File: src/rtl/adder_mc_seq.sv
// Multicycle wrapper around a combinational ripple-carry adder: registers operands,
// waits SETTLE_CYCLES edges for the carry chain, then hands the sum downstream.
module adder_mc_seq #(
    parameter int unsigned SETTLE_CYCLES = 3
) (
    input  logic       clk,
    input  logic       reset_n,
    input  logic       in_valid,
    output logic       in_ready,
    input  logic [7:0] in_A,
    input  logic [7:0] in_B,
    output logic [7:0] adder_A,
    output logic [7:0] adder_B,
    input  logic [8:0] adder_S,
    output logic       out_valid,
    input  logic       out_ready,
    output logic [8:0] out_S,
    output logic       out_carry,
    output logic [7:0] op_count
);

    typedef enum logic [1:0] {
        IDLE   = 2'd0,
        SETTLE = 2'd1,
        HOLD   = 2'd2
    } state_t;

    localparam logic [3:0] CNT_INIT = 4'(SETTLE_CYCLES - 1);

    state_t     state_q, state_d;
    logic [3:0] cnt_q, cnt_d;
    logic [7:0] a_q, a_d;
    logic [7:0] b_q, b_d;
    logic [8:0] s_q, s_d;
    logic       ov_q, ov_d;
    logic [7:0] cnt_ops_q, cnt_ops_d;

    always_ff @(posedge clk or negedge reset_n) begin
        if (!reset_n) begin
            state_q   <= IDLE;
            cnt_q     <= 4'd0;
            a_q       <= 8'd0;
            b_q       <= 8'd0;
            s_q       <= 9'd0;
            ov_q      <= 1'b0;
            cnt_ops_q <= 8'd0;
        end else begin
            state_q   <= state_d;
            cnt_q     <= cnt_d;
            a_q       <= a_d;
            b_q       <= b_d;
            s_q       <= s_d;
            ov_q      <= ov_d;
            cnt_ops_q <= cnt_ops_d;
        end
    end

    always_comb begin
        state_d   = state_q;
        cnt_d     = cnt_q;
        a_d       = a_q;
        b_d       = b_q;
        s_d       = s_q;
        ov_d      = ov_q;
        cnt_ops_d = cnt_ops_q;
        unique case (state_q)
            IDLE: begin
                if (in_valid) begin
                    a_d     = in_A;
                    b_d     = in_B;
                    cnt_d   = CNT_INIT;
                    state_d = SETTLE;
                end
            end
            SETTLE: begin
                // Sample only once the carry chain has had its full window.
                if (cnt_q == 4'd0) begin
                    s_d     = adder_S;
                    ov_d    = 1'b1;
                    state_d = HOLD;
                end else begin
                    cnt_d = cnt_q - 4'd1;
                end
            end
            HOLD: begin
                if (out_ready) begin
                    ov_d      = 1'b0;
                    cnt_ops_d = cnt_ops_q + 8'd1;
                    state_d   = IDLE;
                end
            end
            default: begin
                state_d = IDLE;
            end
        endcase
    end

    assign in_ready  = reset_n & (state_q == IDLE);
    assign adder_A   = a_q;
    assign adder_B   = b_q;
    assign out_valid = ov_q;
    assign out_S     = s_q;
    assign out_carry = s_q[8];
    assign op_count  = cnt_ops_q;

endmodule
File: config.mk
export PLATFORM = ihp-sg13g2
export DESIGN_NAME = adder_mc_seq
export DESIGN_NICKNAME = d
export VERILOG_FILES = /design/src/rtl/adder_mc_seq.sv
export SDC_FILE = /design/constraint.sdc
export NUM_CORES = 1
export LEC_CHECK = 0
export BUFFER_PORTS_ARGS = -buffer_cell sg13g2_buf_2
export CAP_MARGIN = 20
export CORE_MARGIN = 24
export CORE_UTILIZATION = 54
export DETAILED_ROUTE_END_ITERATION = 8
export PLACE_DENSITY = 0.87
export SLEW_MARGIN = 30
export SYNTH_ARGS = -nofsm -noshare
export SYNTH_HDL_FRONTEND = slang
export SYNTH_SLANG_ARGS = --single-unit
File: constraint.sdc
create_clock -name clk -period 1.73 [get_ports clk]
set_clock_uncertainty 0.05 [all_clocks]
set_input_delay 0.0865 -clock clk [delete_from_list [all_inputs] [get_ports clk]]
set_output_delay 0.0865 -clock clk [all_outputs]
set_load 0.01 [all_outputs]
## Yosys cells after proc, flatten, opt, wreduce, memory -nomap -nowiden

Index checks and enable logic that the tools add are counted.

| word-level totals | value |
|---|---|
| bits of input ports | 29 |
| output and inout port bits | 36 |
| register bits after elaboration | 40 |
| logic and storage cells | 36 |

| cells by class | value |
|---|---|
| bitwise logic cells | 1 |
| multiplexer cells | 10 |
| add/subtract/negate cells | 2 |
| reduce and logical (&&, ||, !) cells | 10 |
| eq/ne operators | 6 |

Operators with widths:

| cell | count |
|---|---|
| $reduce_and 3->1 | 3 |
| $add 8x1->8 const B | 1 |
| $mux 4 | 2 |
| $ne 2x2->1 const B | 4 |
| $pmux 4 s2 | 1 |
| $mux 2 | 3 |
| $pmux 2 s3 | 1 |
| $reduce_and 2->1 | 3 |
| $logic_not 4->1 | 1 |
| $reduce_bool 2->1 | 2 |
| $sub 4x1->4 const B | 1 |
| $eq 2x1->1 const B | 1 |
| $eq 2x2->1 const B | 1 |
| $logic_not 2->1 | 1 |
| $mux 1 | 2 |
| $pmux 1 s2 | 1 |
| $and 1x1->1 | 1 |

## Longest topological paths before layout

Gate-level depths: netlist of the first run.

| depth | value |
|---|---|
| word-level depth | 3 |
| depth in mapped cells | 4 |
| depth with buffers taken out | 3 |

## Worst setup path after synthesis of the first run

No wires, ideal clock.

| timing path | value |
|---|---|
| path type | register to register |
| start | reg cnt_q[0] |
| end | reg s_q[8] (netlist: out_S[8]) |
| data arrival time | 772 ps |
| path buffers | 1 |
| library setup time | 122 ps |
| period minus slack after synthesis | 944 ps |
| slack | 786 ps |
| data required time | 1,558 ps |
| cell stages (with the launch flop) | 5 |
| cell sequence | dfrbpq_1 -> nor4_2 -> nor2b_2 -> buf_8 -> mux2_1 |

| on the way | value |
|---|---|
| cells in the longest elaborated chain, start to end | 2 |

Ends and longest elaborated chain:

| what | RTL line | RTL |
|---|---|---|
| from (decl) | 31 | `logic [3:0] cnt_q, cnt_d;` |
| from (signal assigned) | 49 | `cnt_q <= cnt_d;` |
| $logic_not 4->1 | 77 | `if (cnt_q == 4'd0) begin` |
| $reduce_and 2->1 (no source line) | -- |  |
| to (signal assigned) | 44 | `s_q <= 9'd0;` |
| to (signal assigned) | 52 | `s_q <= s_d;` |
| to (decl) | 34 | `logic [8:0] s_q, s_d;` |

No other way between the ends.
A chain may end at the register's enable or synchronous reset.

## Final worst setup path of the first run

| timing path | value |
|---|---|
| start | reg cnt_q[0] |
| end | reg s_q[5] (netlist: out_S[5]) |

Same word-level chain as after synthesis.

==> impl_metrics.yaml, run 1 <==
final_layout:
  drive_gt1_frac: 0.360
  fill_cells: 216
  nets: 253
  antennaDiodeCount: 0
  multiInputGateArea_sq_um: 1020
  instances_no_fill: 222
  area_growth_pct: 33.4
  regArea_sq_um: 1960
sta:
  finalSetupViolations: 0
  setup_tns_ps: 0
  rsz0062_at_grt: "false"
  fmax_mhz: 817
  drv_fanout: 0
  slew_headroom: 0.866
  worst-slew-pin-transition_ps: 337
  final_hold_viol_count: 0
  fin_crit_ps: 1220
  period_share: 0.707
  drv_slew: 0
drt:
  ant_nets: 0
  drt-total-wl_um: 6660
  drc_errors: 0
  viasPerCell: 5.77
  first_pass_iters: 4
  wire_per_inst_um: 30.0
  dr_total_vias: 1281
  drt_iter0_markers: 96
setup_path:
  worst_ep_required_time_ps: 1790
  crit_path_top_delay_cell: "dfrbpq_1"
  crit_path_max_fanout: 8
  r2r-start: "cnt_q[0]"
  crit_path_max_incr_delay_ps: 240
  arrival_ps: 1280
  startpoint: "cnt_q[0]"
  cp-end-kind: "flop"
  crit_chain: "nor4_2 -> nor2b_2 -> buf_1 -> mux2_1"
  crit_path_start_kind: "flop"
  path_class: "reg -> reg"
synth:
  synthCells: 125
  synthFlopType: "dfrbpq_1"
  yosysWarnings: 1
  synth.top_cell.area_share: 0.639
  ys_top_cells_by_area: "dfrbpq_1, mux2_1, xnor2_1"
  syn_nets: 154
  synth.mux.area_fraction: 0.148
  synth_comb_area_leader: "multiplexers"
  synth.largest_area_cell: "dfrbpq_1"
  synth_compound_area_frac: 0.0361
  syn_area_sq_um: 3060
  synthSimpleGateAreaFrac: 0.110
  synth_most_common_cell: "dfrbpq_1"
  synth_seq_area_share: 0.639
  syn_avg_cell_area_sq_um: 24.5
  synth.distinct_cells: 29
  synth_xor_area_frac: 0.0379
  synth_common_cells: "dfrbpq_1, mux2_1, inv_1"
  synth_seq_cells: 40
floorplan:
  dieArea_sq_um: 15200
  fp.dieW_um: 123
  taps: 0
  ios: 65
  die_h_um: 123
  core-area_sq_um: 5380
  start_util: 0.570
  rows: 19
grt:
  grt_max_degree: 9
  antenna_found_initial: 0
  grt_pass1_vias: 1297
  track_usage: 0.0601
  overflow: 0
  grt_pass1_wl_um: 9770
pwr:
  p_switching_uw: 760
  peakVddDrop_mv: 4.44
  pwr-share-seq: 0.593
  p_leak_uw: 0.114
  p_sw_frac: 0.233
  p_clk_frac: 0.119
  powerDensity_nw_per_um2: 797
  comb_power_share: 0.287
  p_int_uw: 2500
clock_tree:
  cts_inserted_buffers: 9
  clk_pin_slew_ps: 40
  htreeDepth: 3
  cts_root_buf: "buf_4"
  clkLatencyLatePin_ps: 220
  cts_tree: "done"
  clock_path_buffers: 2
  postCtsSetupBuffers: 0
  cts_sinks: 40
placed_design:
  post-place-cells: 195
  post-dp-hpwl_um: 5330
  portBuffers: 64
  gp_congestion: 0.571
status:
  status: "finished clean"
hold_path:
  min_from: "in_B[7]"
  hp-class: "in -> reg"
run:
  max-cap-violations: 0
registers in the layout, summed over array words and instances, names as in the netlist:
signal	cells
out_S	9
adder_A	8
adder_B	8
op_count	8
cnt_q	4
state_q	2
out_valid	1
metrics by stage:
stage,power [uW],instance area (sq um),setup WS (ps),hold slack (ps),utilization
floorplan,2460,3060,786,134,-
global placement,2820,3660,610,216,0.681
detailed placement,2870,3660,521,231,0.681
CTS,3270,3890,508,1.00,0.724
global route,3420,4090,423,0.756,0.760
finish,3260,4090,506,11.6,0.760
logic make-up after synthesis:
kind of cell | count (synthesis)
flops | 40
simple gates | 31
mux | 25
compound gates | 11
buf+inv | 10
xor+xnor | 8
power by group through the flow:
stage / logic [uW] / registers (uW) / clock network, uW
floorplan: 464 / 1990 / 0
global placement: 894 / 1930 / 0
detailed placement: 919 / 1950 / 0
CTS: 936 / 1940 / 394
global route: 1020 / 1970 / 433
finish: 937 / 1930 / 389
layout make-up:
type                    count  area share
clock buffers               9      0.0320
inverters                   6     0.00799
multi-input cells          75       0.249
flip-flops and latches     40       0.479
repair buffers             92       0.232
worst max-delay path, delay by kind of cell, from the launching register on:
family                 cells  cell delay, ps
AND/OR/NAND/NOR            2             390
flip-flops                 1             240
buffers and inverters      1             220
multiplexers               1             210
path summary, 6_finish.rpt:
check | endpoint | slack [ps] | cells after the start
worst max-delay path | out_S[5] | 510 | 4
worst min-delay path | adder_B[7] | 10 | 2
worst max register to register | out_S[5] | 510 | 4
worst min register to register | op_count[2] | 250 | 1
max in group asynchronous | out_S[8] | 740 | 4
min in group asynchronous | cnt_q[2] | 370 | 2
metal layers:
layer / part of all wire / routed length (um) / track usage / vias to the layer above
Metal5: 0 / 0 / 0 / -
Metal4: 0.022 / 147 / 0 / 0
Metal3: 0.39 / 2580 / 0.0815 / 29
Metal2: 0.59 / 3930 / 0.170 / 591
Metal1: - / - / - / 661
what timing repair did:
| item | in CTS | in global routing |
|---|---|---|
| hold buffers | 6 | 12 |
| endpoints found under the setup margin | 0 | 0 |
| gates resized for setup | 0 | 0 |
| hold endpoints to repair | 6 | 13 |
cells in the final DEF (no fill, tap or decap):
cell type / netlist / routed
a21oi_1: 3 / 3
nor2_1: 2 / 2
nor2b_2: 1 / 1
nor3_1: 4 / 4
nand2b_1: 4 / 4
a21o_1: 3 / 3
nand2_2: 1 / 1
buf_1: 1 / 10
nor4_2: 3 / 3
and2_1: 1 / 1
mux2_1: 25 / 25
buf_2: 1 / 64
xnor2_1: 5 / 5
nand3_1: 3 / 3
nand4_1: 1 / 1
xor2_1: 3 / 3
or4_1: 1 / 1
dlygate4sd3_1: 0 / 18
buf_4: 1 / 9
inv_1: 6 / 6
or3_1: 1 / 1
o21ai_1: 5 / 5
nand2_1: 3 / 3
nor2b_1: 2 / 2
or2_1: 1 / 1
nand2b_2: 1 / 1
nand3b_1: 1 / 1
dfrbpq_1: 40 / 40
nor2_2: 1 / 1
Note: power is estimated with default switching activity, not from simulation.
==> run 2: changes to the inputs <==
ABC_AREA = 1   (was not set)
CORE_UTILIZATION = 44   (was 54)
PLACE_DENSITY = 0.76   (was 0.87)
clock period = 1.1 ns   (was 1.73 ns; I/O delays follow)
==> run 2 against run 1 <==
  * Synthesized cell count shrank 2.4%
  * Register-to-register slack lost 390 ps
  * Power grew 54%
  * Area after synthesis shrank 4.4%
  * Routed wire length shrank 3.7%
  * Count of clock-buffer cells in the layout is the same
  * Critical path depth grew 2
  * Design area grew 1.1%
  * Hold slack gained 24 ps
  * Worst setup slack lost 410 ps
  * Sequential cell count is the same
  * Critical endpoint is now op_count[6]
  * Non-clock buffer count grew 11
==> impl_metrics.yaml, run 2 <==
final_layout:
  antennaDiodeCount: 0
  largest_register_ffs: 9
  final_common_cell: "buf_2"
  drive_gt1_frac: 0.361
  final_area_sq_um: 4130
  area_growth_pct: 41.1
  multiInputGateArea_sq_um: 867
  regArea_sq_um: 1960
  layout_common_cells: "buf_2, dfrbpq_1, dlygate4sd3_1"
  fill_cells: 273
  nets: 261
setup_path:
  cp_num_buf_inv: 2
  r2r_end: "out_S[7]"
  rrSetupSlack_ps: 120
  reg2reg_depth: 5
  crit_chain: "dlygate4sd3_1 -> buf_2 -> nand3_1 -> nor2_2 -> nand4_1 -> xnor2_1"
  path_delay_family: "simple AND/OR/NAND/NOR gates"
  crit_path_start_kind: "input port"
  arrival_ps: 1060
  cp-end-kind: "flop"
  crit_path_top_delay_cell: "dlygate4sd3_1"
  path_class: "in -> reg"
  worst_ep_required_time_ps: 1150
  r2r-start: "state_q[0]"
  crit_path_max_incr_delay_ps: 350
  crit_path_max_fanout: 4
  worst-path-stages: 6
drt:
  viasPerCell: 5.27
  ant_nets: 0
  first_pass_iters: 4
  drt-total-wl_um: 6410
  dr_total_vias: 1212
  drc_errors: 0
  wire_per_inst_um: 27.9
  drt_iter0_markers: 49
floorplan:
  rows: 20
  start_util: 0.475
  taps: 0
  ios: 65
  core-area_sq_um: 6170
  dieArea_sq_um: 16800
  fp.dieW_um: 130
  die_h_um: 130
synth:
  syn_avg_cell_area_sq_um: 24.0
  synthFlopType: "dfrbpq_1"
  synth_most_common_cell: "dfrbpq_1"
  synth.largest_area_cell: "dfrbpq_1"
  syn_area_sq_um: 2930
  synth_seq_area_share: 0.669
  synthCells: 122
  synth.top_cell.area_share: 0.669
  synth_common_cells: "dfrbpq_1, mux2_1, nand2_1"
  yosysWarnings: 1
  synth_seq_cells: 40
  ys_top_cells_by_area: "dfrbpq_1, mux2_1, nand2_1"
  syn_nets: 151
  synth.distinct_cells: 21
sta:
  period_share: 0.911
  fmax_mhz: 998
  drv_slew: 0
  fin_crit_ps: 1000
  fin_hold_ws_ps: 35.3
  setup_tns_ps: 0
  finalSetupViolations: 0
  drv_fanout: 0
  fin_ws_ps: 97.8
  worst-slew-pin-transition_ps: 222
  rsz0062_at_grt: "false"
  slew_headroom: 0.911
  final_hold_viol_count: 0
placed_design:
  dp_slack_ps: 44.2
  gp_congestion: 0.550
  placed_area_sq_um: 3570
  post-dp-hpwl_um: 4920
  portBuffers: 64
clock_tree:
  htreeDepth: 3
  cts_inserted_buffers: 9
  cts_root_buf: "buf_4"
  clock_path_buffers: 2
  clk_pin_slew_ps: 40
  clkLatencyLatePin_ps: 220
  cts_tree: "done"
  cts_sinks: 40
grt:
  grt_pass1_vias: 1309
  grt_pass1_wl_um: 9640
  overflow: 0
  antenna_found_initial: 0
  grt_max_degree: 9
  track_usage: 0.0536
pwr:
  peakVddDrop_mv: 7.17
  p_leak_uw: 0.163
  powerDensity_nw_per_um2: 1220
  finalPower_uw: 5030
hold_path:
  hp-class: "in -> async"
status:
  status: "finished clean"
run:
  max-cap-violations: 0
run 2: repair_timing:
| item | in CTS | in global routing |
|---|---|---|
| hold buffers | 26 | 0 |
| setup buffers | 0 | 0 |
| hold endpoints to repair | 26 | 0 |
| setup endpoints to repair | 0 | 19 |
| gates resized for setup | 0 | 4 |
run 2: cell type report:
cell class	count	area share
flip-flops and latches	40	0.474
repair buffers	103	0.270
clock buffers	9	0.0316
inverters	10	0.0149
multi-input cells	68	0.210
run 2: worst max path at each step:
| stage | start | to | slack (ps) |
|---|---|---|---|
| 2_1_floorplan | state_q[0] | op_count[6] | 190 |
| 3_3_place_gp | state_q[0] | adder_A[2] | 70 |
| 3_5_place_dp | state_q[0] | adder_A[4] | 40 |
| 4_1_cts | state_q[0] | adder_A[3] | 30 |
| 5_1_grt | state_q[0] | out_S[2] | 20 |
| 6_report | out_ready | op_count[6] | 100 |
run 2: metal layers:
| metal | global-route usage | vias to the layer above | routed length, um |
|---|---|---|---|
| Metal3 | 0.0777 | 10 | 2590 |
| Metal1 | - | 664 | - |
| Metal2 | 0.145 | 538 | 3780 |
| Metal5 | 0 | - | 0 |
| Metal4 | 0 | 0 | 39 |
run 2: power breakdown:
group	switching, uW	internal [uW]
clock network	298	299
logic	620	790
registers	237	2780
total	1150	3870
run 2: kinds of logic (layout without fill, tap and decap cells):
logic type	Yosys count	in the layout	synth area share
compound gates	11	11	0.0341
xor+xnor	6	6	0.0297
flops	40	40	0.669
buf+inv	14	122	0.0365
mux	25	25	0.155
simple gates	26	26	0.0762
run 2: metrics by stage:
stage / std cells / util
CTS: 230 / 0.669
global route: 230 / 0.670
global placement: 195 / 0.579
floorplan: 122 / -
detailed placement: 195 / 0.579
finish: 230 / 0.670
run 2: worst register-to-register path: cells and delay by family (launching register included):
| kind | cells | stage delay (ps) |
|---|---|---|
| buffers and inverters | 2 | 220 |
| flip-flops | 1 | 220 |
| multiplexers | 1 | 160 |
| AND/OR/NAND/NOR | 2 | 220 |
